===== src/rtl/led_ctrl_pkg.sv =====
// Shared types and helpers for the LED controller array: mode encoding,
// command width and broadcast address.
package led_ctrl_pkg;

  typedef logic [1:0] mode_t;

  localparam mode_t MODE_OFF    = 2'd0;
  localparam mode_t MODE_ON     = 2'd1;
  localparam mode_t MODE_BLINK1 = 2'd2;
  localparam mode_t MODE_BLINK2 = 2'd3;

  function automatic int cmd_width(input int addr_w);
    return addr_w + 2;
  endfunction

  // All-ones address of the given width selects every LED at once.
  function automatic logic [31:0] bcast_addr(input int addr_w);
    return (32'd1 << addr_w) - 32'd1;
  endfunction

endpackage


===== src/rtl/led_pattern_gen.sv =====
// Free-running blink source: p1 toggles every P1_HALF cycles, and p2 toggles
// on each rising edge of p1.
module led_pattern_gen #(
  parameter int P1_HALF = 1000000,
  parameter int CNT_W   = 20
) (
  input  logic CLK,
  input  logic RESET,
  output logic p1,
  output logic p2
);

  logic [CNT_W-1:0] r_cnt;

  // NOTE: state uses non-blocking assignments so every flop samples pre-edge values.
  always_ff @(posedge CLK or negedge RESET) begin
    if (!RESET) begin
      r_cnt <= '0;
      p1    <= 1'b0;
      p2    <= 1'b0;
    end else if (r_cnt == CNT_W'(P1_HALF - 1)) begin
      r_cnt <= '0;
      p1    <= ~p1;
      if (!p1) p2 <= ~p2;
    end else begin
      r_cnt <= r_cnt + 1'b1;
    end
  end

endmodule


===== src/rtl/led_controller_array.sv =====
// Serial-command LED controller: synchronised SCLK/DATA/LATCH, per-LED 2-bit
// modes with addressed or broadcast writes, and registered LED outputs.
module led_controller_array
  import led_ctrl_pkg::*;
#(
  parameter int NUM_LEDS = 20,
  parameter int ADDR_W   = 5,
  parameter int P1_HALF  = 1000000,
  parameter int CNT_W    = 20
) (
  input  logic                CLK,
  input  logic                RESET,
  input  logic                SCLK,
  input  logic                DATA,
  input  logic                LATCH,
  output logic [NUM_LEDS-1:0] LED,
  output logic                CMD_OK,
  output logic                CMD_ERR
);

  localparam int CMD_W = cmd_width(ADDR_W);
  localparam int BC_W  = $clog2(CMD_W + 2);
  localparam logic [ADDR_W-1:0] BCAST = ADDR_W'(bcast_addr(ADDR_W));

  logic r_sclk_s1, r_sclk_s2, r_sclk_s3;
  logic r_data_s1, r_data_s2;
  logic r_latch_s1, r_latch_s2, r_latch_s3;

  logic [CMD_W-1:0]    r_shift;
  logic [BC_W-1:0]     r_cnt;
  mode_t               r_mode [NUM_LEDS];
  logic [NUM_LEDS-1:0] r_led;
  logic                r_ok, r_err;

  logic              w_sclk_rise, w_latch_rise;
  logic              w_wr_one, w_wr_all;
  logic              w_p1, w_p2;
  mode_t             w_mode_f;
  logic [ADDR_W-1:0] w_addr;

  always_ff @(posedge CLK or negedge RESET) begin
    if (!RESET) begin
      {r_sclk_s1, r_sclk_s2, r_sclk_s3}    <= '0;
      {r_data_s1, r_data_s2}               <= '0;
      {r_latch_s1, r_latch_s2, r_latch_s3} <= '0;
    end else begin
      {r_sclk_s3, r_sclk_s2, r_sclk_s1}    <= {r_sclk_s2, r_sclk_s1, SCLK};
      {r_data_s2, r_data_s1}               <= {r_data_s1, DATA};
      {r_latch_s3, r_latch_s2, r_latch_s1} <= {r_latch_s2, r_latch_s1, LATCH};
    end
  end

  assign w_sclk_rise  = r_sclk_s2 & ~r_sclk_s3;
  assign w_latch_rise = r_latch_s2 & ~r_latch_s3;
  assign w_mode_f     = r_shift[CMD_W-1:ADDR_W];
  assign w_addr       = r_shift[ADDR_W-1:0];

  // Bit clocks are ignored while LATCH is high, so a latch sees the finished word.
  always_ff @(posedge CLK or negedge RESET) begin
    if (!RESET) begin
      r_shift <= '0;
      r_cnt   <= '0;
    end else if (w_latch_rise) begin
      r_cnt <= '0;
    end else if (w_sclk_rise && !r_latch_s2) begin
      r_shift <= {r_shift[CMD_W-2:0], r_data_s2};
      if (r_cnt != BC_W'(CMD_W + 1)) r_cnt <= r_cnt + 1'b1;
    end
  end

  // NOTE: every output of this block gets a default first, so no latch is inferred.
  always_comb begin
    w_wr_one = 1'b0;
    w_wr_all = 1'b0;
    if (w_latch_rise && (r_cnt == BC_W'(CMD_W))) begin
      if (w_addr == BCAST)                    w_wr_all = 1'b1;
      else if (w_addr < ADDR_W'(NUM_LEDS))    w_wr_one = 1'b1;
    end
  end

  // NOTE: the mode array is reset explicitly, since LEDs must come up dark.
  always_ff @(posedge CLK or negedge RESET) begin
    if (!RESET) begin
      for (int i = 0; i < NUM_LEDS; i++) r_mode[i] <= MODE_OFF;
      r_ok  <= 1'b0;
      r_err <= 1'b0;
    end else begin
      for (int i = 0; i < NUM_LEDS; i++) begin
        if (w_wr_all || (w_wr_one && (w_addr == ADDR_W'(i)))) r_mode[i] <= w_mode_f;
      end
      r_ok  <= w_wr_one | w_wr_all;
      r_err <= w_latch_rise & ~(w_wr_one | w_wr_all);
    end
  end

  led_pattern_gen #(
    .P1_HALF (P1_HALF),
    .CNT_W   (CNT_W)
  ) u_pattern (
    .CLK   (CLK),
    .RESET (RESET),
    .p1    (w_p1),
    .p2    (w_p2)
  );

  always_ff @(posedge CLK or negedge RESET) begin
    if (!RESET) begin
      r_led <= '0;
    end else begin
      for (int i = 0; i < NUM_LEDS; i++) begin
        case (r_mode[i])
          MODE_OFF:    r_led[i] <= 1'b0;
          MODE_ON:     r_led[i] <= 1'b1;
          MODE_BLINK1: r_led[i] <= w_p1;
          default:     r_led[i] <= w_p2;
        endcase
      end
    end
  end

  assign LED     = r_led;
  assign CMD_OK  = r_ok;
  assign CMD_ERR = r_err;

endmodule


===== config.mk =====
export PLATFORM = asap7
export DESIGN_NAME = led_controller_array
export DESIGN_NICKNAME = d
export VERILOG_FILES = /design/src/rtl/led_ctrl_pkg.sv /design/src/rtl/led_pattern_gen.sv /design/src/rtl/led_controller_array.sv
export SDC_FILE = /design/constraint.sdc
export NUM_CORES = 1
export LEC_CHECK = 0
export ABC_AREA = 0
export BUFFER_PORTS_ARGS = -buffer_cell BUFx2_ASAP7_75t_R
export CAP_MARGIN = 20
export CELL_PAD_IN_SITES_DETAIL_PLACEMENT = 0
export CELL_PAD_IN_SITES_GLOBAL_PLACEMENT = 1
export CORE_UTILIZATION = 50
export CORNER = WC
export DETAILED_ROUTE_END_ITERATION = 8
export PLACE_DENSITY_LB_ADDON = 0.12
export SLEW_MARGIN = 30
export SYNTH_ARGS = -nofsm -noshare
export SYNTH_HDL_FRONTEND = slang
export SYNTH_SLANG_ARGS = --single-unit

===== constraint.sdc =====
# times in ps, capacitances in fF
create_clock -name CLK -period 1108 [get_ports CLK]
set_input_delay 166.2 -clock CLK [delete_from_list [all_inputs] [get_ports CLK]]
set_output_delay 166.2 -clock CLK [all_outputs]
set_load 1 [all_outputs]

# Word-level counts from Yosys, hierarchy flattened

Cells that the tools add are included.
Widths: inputs -> output; s select.

Register bits: 103
Latch bits: 0
Bits in writable memories: 0
ROM bits: 0
Bits of input ports: 5
Output and inout bits: 22
Memories: 0

Add/sub/neg operators: 2
Multiply operators: 0
Div/mod/pow operators: 0
Order comparisons: 1
Equal/unequal tests: 63
Shift-type cells: 0
Muxes and demuxes: 29
Bitwise gates (word level): 10
Reduce and logical (&&, ||, !) cells: 69

Operator list:

| kind                  | number |
|---|---|
| $pmux 1 s3            | 20 |
| $eq 2x1->1 const B    | 20 |
| $eq 2x2->1 const B    | 20 |
| $eq 5x4->1 const B    | 8 |
| $logic_not 2->1       | 20 |
| $eq 5x5->1 const B    | 5 |
| $logic_and 1x1->1     | 22 |
| $add 20x1->20 const B | 1 |
| $eq 20x20->1 const B  | 1 |
| $eq 5x3->1 const B    | 4 |
| $logic_or 1x1->1      | 20 |
| $mux 20               | 1 |
| $mux 4                | 3 |
| $eq 5x2->1 const B    | 2 |
| $not 1->1             | 6 |
| $reduce_and 2->1      | 3 |
| $eq 5x1->1 const B    | 1 |
| $logic_not 5->1       | 1 |
| $lt 5x5->1 const B    | 1 |
| $mux 1                | 5 |
| $add 4x1->4 const B   | 1 |
| $eq 4x3->1 const B    | 1 |
| $ne 4x4->1 const B    | 1 |
| $reduce_bool 2->1     | 2 |
| other kinds (3)       | 5 |

# Longest topological paths before layout

Gate-level depths: netlist of the first run.

Depth in word-level cells: 7
Depth in mapped cells: 7
Depth with buffers taken out: 5

# Hierarchy

A second synthesis of the first run with hierarchy kept.

Cell total of the unflattened synthesis: 485
Area, all modules: 75.291 um2

By module, submodules not included:

| module               | times used | cells each | area each (um2) | seq. area each (um2) |
|---|---|---|---|---|
| led_controller_array | 1          | 393        | 59.763          | 30.705 |
| led_pattern_gen      | 1          | 92         | 15.528          | 8.340 |

# Worst setup path before layout of the first run

No wires, ideal clock.

Path kind: reg2reg
Start point: register r_cnt[1]
End point: register r_mode[0] in the netlist's numbering
Library setup time: 34.6 ps
Arrival: 416.4 ps
Path slack: 656.9 ps
Cell stages (with the launch flop): 7
Buffers on the path: 1
Path through: DFFASRHQNx1 OR2x2 OR5x1 BUFx3 OR5x1 NAND2x1 OA21x2

Word-level cells in the longest chain between the ends: 5

RTL lines:

| element                        | RTL line                   | source |
|---|---|---|
| start: declaration             | led_controller_array.sv:30 | `logic [BC_W-1:0] r_cnt;` |
| start signal: assignment       | led_controller_array.sv:67 | `if (r_cnt != BC_W'(CMD_W + 1)) r_cnt <= r_cnt + 1'b1;` |
| $eq 4x3->1 (*)                 | led_controller_array.sv:75 | `if (w_latch_rise && (r_cnt == BC_W'(CMD_W))) begin` |
| $logic_and 1x1->1 (*)          | led_controller_array.sv:75 |  |
| $mux 1                         | led_controller_array.sv:75 |  |
| $logic_and 1x1->1              | led_controller_array.sv:89 | `if (w_wr_all \|\| (w_wr_one && (w_addr == ADDR_W'(i)))) r_mode[i] <= w_mode_f;` |
| $logic_or 1x1->1 (*)           | led_controller_array.sv:89 |  |
| end signal: indexed assignment | led_controller_array.sv:89 |  |
| end: declaration               | led_controller_array.sv:31 | `mode_t r_mode [NUM_LEDS];` |

Every way passes the cells marked *; elsewhere a longest branch is shown, timed or not.
A chain may end at the register's enable or synchronous reset.

# Final worst setup path of the first run

Start point: register r_cnt[2]
End point: register r_mode[0] in the netlist's numbering

Same word-level chain as after synthesis.

==> results.ini, run 1 <==
[global_route]
grt_use_total_pct=7.63
grt_max_degree=61
top_usage_layer=M2
first_global_vias=4161
grt_pass1_wl_um=1930
overflow=0
grtUsagem3_pct=15.3
grt_use_m2_pct=17.8
gr-usage-m4_pct=1.61

[floorplanning]
initial_utilization_pct=50.9
pin_count=27
core_sq_um=142
die_h_um=14.0
dieArea_sq_um=196
dieWidth_um=14.0
rows=44

[clock_network]
cts_tree=done
post_cts_resized=0
clock_path_buffers=2
insertion_delay_ps=97
cts_hold_buf=0
h-tree-depth=3
clock_sinks=103
cts_inserted_buffers=9
root_buffer=BUFx4
clk_pin_slew_worst_paths_ps=42
cts_setup_buffers=0

[timing]
skew_ps=6.88
tns_ps=0
fmax_ghz=1.91
timing.final.crit_share_pct=47.3
tightestPinTransition_ps=210
post-route-min-period_ps=524
setup_viol=0
hold_viol=0
slew-limit-headroom_pct=34.3
rsz0062_at_grt=false
drv_slew=0
hold-worst-slack_ps=63.9

[power]
p_comb_share_pct=18.4
p_switching_uw=44.8
total_power_uw=133
seq_power_share_pct=42.9
cellPowerDensity_nw_per_um2=1590
clock_power_share_pct=38.7
swShare_pct=33.8
p_leak_uw=0.876
internal-power_uw=86.9
worst_ir_drop_vdd_uv=595

[setup_path]
r2r_cells=5
required_ps=1177
path_class=flop to flop
path_max_fanout=20
slowest_delay_ps=146
arrival_ps=594
slowest_stage=OR5x1
reg2reg_from=r_cnt[2]
reg2reg_to=r_mode[0]
cp_common_cell=OR5x1
reg2reg_setup_slack_ps=584
path_cells=OR2x2, OR5x1, OR5x1, NAND2x1, OA21x2
critPathCaptureType=flop
cp-start-kind=flop

[finish]
ff_latch_area_sq_um=39.0
drive_above_1_share_pct=27.8
n_antenna_cell=0
final_nets=605
final_cell_count_no_fill=693
fill_cells=773
area_growth_pct=16.0
multi_input_area_sq_um=29.5

[placed_design]
io_buffers=26
place_inst=673
hpwl_um=807
place.gp.congestion=0.533

[synth]
yosysTopAreaCell=DFFASRHQNx1
avgSynthCellArea_sq_um=0.155
ys_warn_count=1
ys_seq_elements=103
synthCells=465
ys_seq_area_share_pct=54.2
yosysTopAreaCellShare_pct=54.2
synthDistinctLibCells=30
synth.area.top_cells=DFFASRHQNx1 54%, OA21x2 6.8%, NAND2x1 6.6%, OR3x1 4.4%, AND2x2 3.9%
synth_area_sq_um=72.1

[drt]
wl_m4_um=61
m3_wirelength_um=587
wl_m2_um=475
vias=4493
drt-pass1-iter-count=3
ant_nets=0
drt_iter0_drc=133
wl_um=1150
route.detailed.vias_per_inst=6.48
avgRoutedWirePerCell_um=1.66
drc_errors=0

[worst_hold_path]
hold_end=r_latch_s1
min_from=LATCH
hold_depth=1
holdCritPathClass=primary input to flop

[job]
cap_violations=0

[outcome]
status=finished, final reports clean

critical path, delay by kind of cell, from the launching register on:
family             cells  cell delay (ps)
DFF                    1              124
AOI/OAI and AO/OA      1               35
and+or+nand+nor        4              332
power groups by stage:
stage                     sequential [uW]  combinational, uW  clock (uW)
after floorplan                      56.2               19.8           0
after global placement               60.5               18.6           0
after detailed placement             59.2               22.6           0
after CTS                            57.5               22.7        52.3
after global routing                 57.1               25.8        55.0
final                                56.8               24.4        51.3
cell type report:
cell class / count / area share [%]
clock inverter: 3 / 0.296
multi-input combinational: 294 / 35.3
clock buffer: 13 / 2.04
sequential: 103 / 46.7
inverter: 49 / 2.58
tie: 103 / 5.39
tap: 88 / 3.07
timing repair buffer: 40 / 4.59
worst max-delay path by stage:
stage | depth (start not counted) | start | to
after floorplan | 6 | r_cnt[1] | r_mode[0]
after global placement | 5 | r_shift[4] | r_mode[12]
after detailed placement | 5 | r_cnt[2] | r_mode[0]
after CTS | 5 | r_cnt[2] | r_mode[0]
after global routing | 5 | r_cnt[2] | r_mode[0]
final | 5 | r_cnt[2] | r_mode[0]
registers in the layout, indices dropped and copies added, names as in the netlist:
signal           count
r_mode              40
LED                 20
u_pattern.r_cnt     20
r_shift              7
r_cnt                4
CMD_ERR              1
CMD_OK               1
r_data_s1            1
r_data_s2            1
r_latch_s1           1
r_latch_s2           1
r_latch_s3           1
r_sclk_s1            1
r_sclk_s2            1
r_sclk_s3            1
u_pattern.p1         1
u_pattern.p2         1
per-layer routing:
| metal | vias to the layer above | part of all wire (%) |
|---|---|---|
| M1 | 1710 | - |
| M7 | - | 0 |
| M3 | 163 | 51 |
| M2 | 2591 | 41 |
| M5 | 0 | 2.5 |
| M4 | 29 | 5.3 |
| M6 | 0 | 0 |
stage by stage:
step | util [%] | worst slack (ps) | instance area (sq um)
2_1_floorplan | - | 657 | 76.6
6_report | 59.0 | 584 | 83.6
3_3_place_gp | 56.3 | 593 | 79.9
5_1_grt | 59.0 | 570 | 83.6
3_5_place_dp | 57.1 | 591 | 80.9
4_1_cts | 58.4 | 585 | 82.8
cells by family after synthesis:
group / after synthesis / share of synthesized area, %
simple gates: 183 / 23.2
other cells: 1 / 0.0607
flops: 103 / 54.2
xor+xnor: 19 / 4.25
buf+inv: 67 / 4.81
compound gates: 92 / 13.5
Yosys cell counts:
master,instances
TIEHIx1,1
OR2x4,1
OR3x2,1
AND3x2,1
OA21x2,48
OR3x1,36
AND3x1,14
DFFASRHQNx1,103
NAND3x1,1
AOI22x1,1
BUFx3,1
OA211x2,1
INVx1,49
NAND2x1,54
OR4x2,4
OAI21x1,24
BUFx2,17
AOI21x1,5
XNOR2x1,1
OR5x1,5
AND4x1,6
AND5x1,3
OR4x1,11
AO21x1,12
OR2x2,4
XNOR2x2,4
NOR2x1,10
OA22x2,1
AND2x2,32
XOR2x2,14
cell usage in the layout (no fill, tap or decap), types with 12 or more instances in the layout:
cell type,n
DFFASRHQNx1,103
TIEHIx1,103
BUFx2,26
AND2x2,32
OA21x2,48
INVx1,48
XOR2x2,14
AND3x1,14
OR3x1,36
NAND2x1,54
OAI21x1,24
AO21x1,12
Note: power is estimated with default switching activity, not from simulation.
==> run 2: changes to the inputs <==
--- a/config.mk
+++ b/config.mk
@@ -5,7 +5,7 @@
 export SDC_FILE = /design/constraint.sdc
 export NUM_CORES = 1
 export LEC_CHECK = 0
-export ABC_AREA = 0
+export ABC_AREA = 1
 export BUFFER_PORTS_ARGS = -buffer_cell BUFx2_ASAP7_75t_R
 export CAP_MARGIN = 20
 export CELL_PAD_IN_SITES_DETAIL_PLACEMENT = 0
==> constraint.sdc (replaced) <==
# times in ps, capacitances in fF
create_clock -name CLK -period 500 [get_ports CLK]
set_input_delay 75 -clock CLK [delete_from_list [all_inputs] [get_ports CLK]]
set_output_delay 75 -clock CLK [all_outputs]
set_load 1 [all_outputs]
==> results.ini, run 2 <==
[outcome]
status=finished, final reports clean

[floorplanning]
die_h_um=15.0  ; +7.0%
initial_utilization_pct=51.3  ; +0.44 points
core_sq_um=164  ; +16%
pin_count=27  ; unchanged
rows=47  ; +6.8%
dieArea_sq_um=225  ; +14%
dieWidth_um=15.0  ; +7.0%

[setup_path]
reg2reg_setup_slack_ps=64  ; -520 ps
critPathCaptureType=flop
path_max_fanout=15  ; -25%
cp-start-kind=flop
path_class=flop to flop
arrival_ps=505  ; -89 ps
required_ps=568  ; -609 ps
r2r_cells=8  ; +3
reg2reg_to=r_mode[5]
reg2reg_from=r_cnt[1]

[power]
total_power_uw=281  ; +110%
worst_ir_drop_vdd_uv=1070  ; +80%
p_leak_uw=0.907  ; +3.5%
cellPowerDensity_nw_per_um2=2940  ; +85%

[drt]
vias=5175  ; +15%
drt-pass1-iter-count=3  ; unchanged
ant_nets=0  ; unchanged
drc_errors=0  ; unchanged
avgRoutedWirePerCell_um=1.65  ; -0.64%
drt_iter0_drc=123  ; -7.5%
wl_um=1390  ; +20%
route.detailed.vias_per_inst=6.17  ; -4.9%

[synth]
synthAdderAreaFrac_pct=0  ; unchanged
synth_xor_area_share_pct=2.09  ; -2.2 points
synth.area.top_cells=DFFASRHQNx1 46%, NAND3x1 11%, NAND2x1 8.7%, OAI21x1 6.6%, INVx1 5.8%
synth_simple_gate_area_share_pct=31.3  ; +8.1 points
synth_flop_cell=DFFASRHQNx1
synth-async-reset-ratio_pct=100  ; unchanged
synthDistinctLibCells=27  ; -10%
synth_area_sq_um=84.4  ; +17%
synth_comb_area_leader=simple AND/OR/NAND/NOR gates
avgSynthCellArea_sq_um=0.142  ; -8.6%
ys_seq_area_share_pct=46.3  ; -7.9 points
synth_most_common_cell=INVx1
ys_warn_count=1  ; unchanged
synthCells=595  ; +28%
synth_compound_area_share_pct=12.1  ; -1.4 points
yosysTopAreaCell=DFFASRHQNx1
yosysTopAreaCellShare_pct=46.3  ; -7.9 points
ys_seq_elements=103  ; unchanged
ys_top_cells_by_count=112 x INVx1, 103 x DFFASRHQNx1, 84 x NAND2x1

[clock_network]
clk_pin_slew_worst_paths_ps=46  ; +4 ps
root_buffer=BUFx4
clock_sinks=103  ; unchanged
cts_tree=done
h-tree-depth=3  ; unchanged
cts_setup_buffers=0  ; unchanged
insertion_delay_ps=99  ; +2 ps
clock_path_buffers=2  ; unchanged
cts_inserted_buffers=9  ; unchanged

[timing]
skew_ps=7.10  ; +0.222 ps
rsz0062_at_grt=false
hold_viol=0  ; unchanged
tns_ps=0  ; unchanged
timing.final.crit_share_pct=87.3  ; +40 points
drv_slew=0  ; unchanged
fmax_ghz=2.29  ; +20%
finalWorstSetupSlack_ps=63.6  ; -520 ps
setup_viol=0  ; unchanged
post-route-min-period_ps=436  ; -88.0 ps
tightestPinTransition_ps=164  ; -45.9 ps
slew-limit-headroom_pct=48.7  ; +14 points

[global_route]
overflow=0  ; unchanged
grt_max_degree=44  ; -28%
grtUsagem3_pct=17.5  ; +2.2 points
grt_use_m2_pct=17.3  ; -0.46 points
grt_pass1_wl_um=2380  ; +23%
top_usage_layer=M3
gr-usage-m4_pct=1.92  ; +0.32 points
first_global_vias=5058  ; +22%
grt_use_total_pct=8.08  ; +0.44 points

[finish]
area_growth_pct=13.3
n_antenna_cell=0  ; unchanged
regMostFlops=r_mode
ff_latch_area_sq_um=39.0  ; unchanged
final_common_cell=INVx1
multi_input_area_sq_um=38.4  ; +30%
largest_reg_flops=40  ; unchanged
fill_cells=878  ; +14%
final_cell_mix=112 x INVx1, 103 x DFFASRHQNx1, 103 x TIEHIx1, 84 x NAND2x1, 56 x NAND3x1
final_nets=745  ; +23%
drive_above_1_share_pct=13.4  ; -14 points

[placed_design]
hpwl_um=1010  ; +25%
place.gp.congestion=0.576  ; +8.1%
io_buffers=26  ; unchanged
dp_worst_setup_slack_ps=69.4  ; -521 ps

[job]
cap_violations=0  ; unchanged

[worst_hold_path]
holdCritPathClass=primary input to async pin

==> run 2: report_power, final <==
group / total (uW) / switching (uW) / internal [uW]
combinational: 54.6 / 40.7 / 13.2
clock: 106 / 63.7 / 42.1
sequential: 120 / 3.78 / 116
total: 281 / 108 / 172
==> run 2: worst max-delay path by stage <==
stage	start	end	slack, ps	cells after the start
after floorplan	r_cnt[0]	r_mode[16]	72	7
after global placement	r_cnt[0]	r_mode[3]	78	8
after detailed placement	r_cnt[1]	r_mode[22]	69	8
after CTS	r_cnt[1]	r_mode[22]	63	8
after global routing	r_cnt[1]	r_mode[30]	39	8
final	r_cnt[1]	r_mode[5]	64	8
==> run 2: per-stage QoR <==
stage	utilization (%)	hold WS, ps	cell area [sq um]	std cells
CTS	58.1	18.8	95.6	839
detailed placement	56.8	67.7	93.4	816
finish	58.1	16.8	95.6	839
global route	58.1	12.5	95.6	839
floorplan	-	46.8	88.8	697
global placement	56.8	68.0	93.4	816
==> run 2: logic make-up (layout without fill, tap and decap cells) <==
| family | after synthesis | count (layout) |
|---|---|---|
| AND/OR/NAND/NOR | 247 | 247 |
| buffers and inverters | 135 | 183 |
| flip-flops | 103 | 103 |
| AO/OA/AOI/OAI | 98 | 98 |
| XOR/XNOR | 11 | 11 |
| other | 1 | 103 |
==> run 2: area by class of cell <==
type                       instances  share of cell area (%)
timing repair buffer              51                    4.18
clock buffer                      12                    1.43
inverter                         116                    5.42
sequential                       103                    40.9
tie                              103                    4.71
multi-input combinational        356                    40.2
clock inverter                     4                   0.351
tap                               94                    2.87
==> run 2: timing repair <==
item                      in CTS  in global routing
resized for setup              0                  0
hold buffers                   7                  0
hold endpoints to repair      12                  0
==> run 2: critical path: stages, from the launching register on <==
cell,delay (ps)
DFFASRHQNx1,117
NOR2x1,38
NAND2x2,31
NOR2x2,37
BUFx6f,47
AND2x2,52
NAND2x1,40
NAND2x1,25
OAI21x1,15
==> run 2: layer usage <==
layer | up-vias | wire (um)
M3 | 155 | 746
M6 | 0 | 0
M2 | 2950 | 527
M4 | 33 | 77
M1 | 2037 | -
M7 | - | 0
M5 | 0 | 35
==> run 3: changes to the inputs <==
--- a/config.mk
+++ b/config.mk
@@ -10,10 +10,10 @@
 export CAP_MARGIN = 20
 export CELL_PAD_IN_SITES_DETAIL_PLACEMENT = 0
 export CELL_PAD_IN_SITES_GLOBAL_PLACEMENT = 1
-export CORE_UTILIZATION = 50
+export CORE_UTILIZATION = 41
 export CORNER = WC
 export DETAILED_ROUTE_END_ITERATION = 8
-export PLACE_DENSITY_LB_ADDON = 0.12
+export PLACE_DENSITY_LB_ADDON = 0.1
 export SLEW_MARGIN = 30
 export SYNTH_ARGS = -nofsm -noshare
 export SYNTH_HDL_FRONTEND = slang
==> results.ini, run 3 (synthesis gave the netlist of run 2 again) <==
[timing]
slew-limit-headroom_pct=39.8  ; -8.8 points
fmax_ghz=2.22  ; -3.3%
setup_viol=0  ; unchanged
skew_ps=7.17  ; +0.0686 ps
hold_viol=0  ; unchanged
rsz0062_at_grt=false
post-route-min-period_ps=451  ; +14.9 ps
tns_ps=0  ; unchanged
tightestPinTransition_ps=193  ; +28.3 ps
drv_slew=0  ; unchanged
timing.final.crit_share_pct=90.3  ; +3.0 points

[drt]
route.detailed.vias_per_inst=6.11  ; -0.95%
drt_iter0_drc=95  ; -23%
wl_um=1460  ; +5.2%
drt-pass1-iter-count=4  ; +1
ant_nets=0  ; unchanged
vias=5187  ; +0.23%
drc_errors=0  ; unchanged
avgRoutedWirePerCell_um=1.72  ; +4.0%

[power]
p_switching_uw=112  ; +3.6%
internal-power_uw=167  ; -2.8%
cellPowerDensity_nw_per_um2=2920  ; -0.73%
clock_power_share_pct=37.2  ; -0.5 points
p_leak_uw=0.900  ; -0.69%
total_power_uw=280  ; -0.32%
p_comb_share_pct=19.7  ; +0.2 points
worst_ir_drop_vdd_uv=1660  ; +55%
seq_power_share_pct=43.1  ; +0.2 points
swShare_pct=40.0  ; +1.5 points

[finish]
drive_above_1_share_pct=13.4  ; unchanged
multi_input_area_sq_um=38.4  ; unchanged
regMostFlops=r_mode
fill_cells=1025  ; +17%
final_nets=745  ; unchanged
largest_reg_flops=40  ; unchanged
ff_latch_area_sq_um=39.0  ; unchanged
n_antenna_cell=0  ; unchanged
area_growth_pct=13.8
final_cell_mix=112 x INVx1, 103 x DFFASRHQNx1, 103 x TIEHIx1, 84 x NAND2x1, 56 x NAND3x1
final_common_cell=INVx1

[setup_path]
critPathCaptureType=flop
arrival_ps=523  ; +18 ps
reg2reg_setup_slack_ps=49  ; -15 ps
reg2reg_from=r_cnt[0]
crit_end=r_mode[32]
required_ps=572  ; +3 ps
crit_start=r_cnt[0]
path_max_fanout=10  ; -5
cp-start-kind=flop
r2r_cells=8  ; unchanged
path_class=flop to flop
reg2reg_to=r_mode[32]

[clock_network]
cts_tree=done
clk_pin_slew_worst_paths_ps=48  ; +3 ps
post_cts_resized=0  ; unchanged
h-tree-depth=3  ; unchanged
clock_path_buffers=2  ; unchanged
root_buffer=BUFx4
clock_sinks=103  ; unchanged
insertion_delay_ps=98  ; about the same
cts_inserted_buffers=9  ; unchanged

[global_route]
overflow=0  ; unchanged
grt_use_total_pct=6.97  ; -1.1 points
first_global_vias=5031  ; -0.53%
grt_pass1_wl_um=2400  ; +0.88%
grt_max_degree=53  ; +20%

[floorplanning]
dieArea_sq_um=267  ; +19%
core_sq_um=201  ; +22%
initial_utilization_pct=42.0  ; -9.3 points
die_h_um=16.3  ; +9.0%
pin_count=27  ; unchanged
rows=52  ; +11%
dieWidth_um=16.3  ; +9.0%

[outcome]
status=finished, final reports clean

[worst_hold_path]
holdCritPathClass=primary input to async pin

[placed_design]
place.gp.congestion=0.530  ; -8.1%
hpwl_um=1050  ; +4.1%
io_buffers=26  ; unchanged

[job]
cap_violations=0  ; unchanged

## run 3: critical path: stages (launching register included)
cell	delay, ps
DFFASRHQNx1	122
NOR2x1	36
NAND2x2	26
NOR2x2	46
BUFx3	70
NAND3x1	41
INVx1	35
OAI21x1	22
NAND2x1	24
## run 3: power by group through the flow
| stage | Sequential (uW) | Clock [uW] | Combinational [uW] |
|---|---|---|---|
| floorplan | 123 | 0 | 45.1 |
| global placement | 125 | 0 | 54.6 |
| detailed placement | 125 | 0 | 54.8 |
| CTS | 121 | 107 | 55.5 |
| global route | 121 | 112 | 58.6 |
| finish | 121 | 104 | 55.1 |
## run 3: how the worst min path moves through the flow
stage	startpoint	endpoint	slack, ps	cells after the start
4_1_cts	RESET	LED[3]	5	1
2_1_floorplan	RESET	CMD_ERR	47	0
5_1_grt	RESET	LED[3]	5	1
3_3_place_gp	r_latch_s1	r_latch_s2	69	1
6_report	RESET	LED[3]	6	1
3_5_place_dp	r_latch_s1	r_latch_s2	68	1
## run 3: timing repair
action                                 in CTS  in global routing
setup buffers                               0                  0
endpoints found under the hold margin       3                  0
hold buffers                                6                  0
## run 3: stage by stage
stage                     utilization (%)  setup slack (ps)  instance area, sq um  std cells  hold slack [ps]
after global placement               46.6              62.6                  93.7        827             68.7
after detailed placement             46.6              53.2                  93.7        827             68.4
after floorplan                         -              71.8                  88.8        697             46.8
after CTS                            47.8              48.3                  96.0        849             5.47
final                                47.8              48.6                  96.0        849             5.58
after global routing                 47.8              27.9                  96.0        849             4.94
## run 3: metal layers
| layer | routed length [um] | vias up | GRT usage, % | share of wire [%] |
|---|---|---|---|---|
| M5 | 20 | 0 | 1.42 | 1.4 |
| M3 | 782 | 136 | 15.2 | 54 |
| M7 | 0 | - | 0 | 0 |
| M4 | 71 | 24 | 1.82 | 4.9 |
| M1 | - | 2037 | - | - |
| M6 | 0 | 0 | 0 | 0 |
| M2 | 585 | 2990 | 15.3 | 40 |
## run 3: cell type report
cell class / count / area share [%]
sequential: 103 / 40.7
multi-input combinational: 356 / 40.0
inverter: 116 / 5.39
tie: 103 / 4.69
timing repair buffer: 51 / 4.10
tap: 104 / 3.16
clock buffer: 11 / 1.22
clock inverter: 5 / 0.729
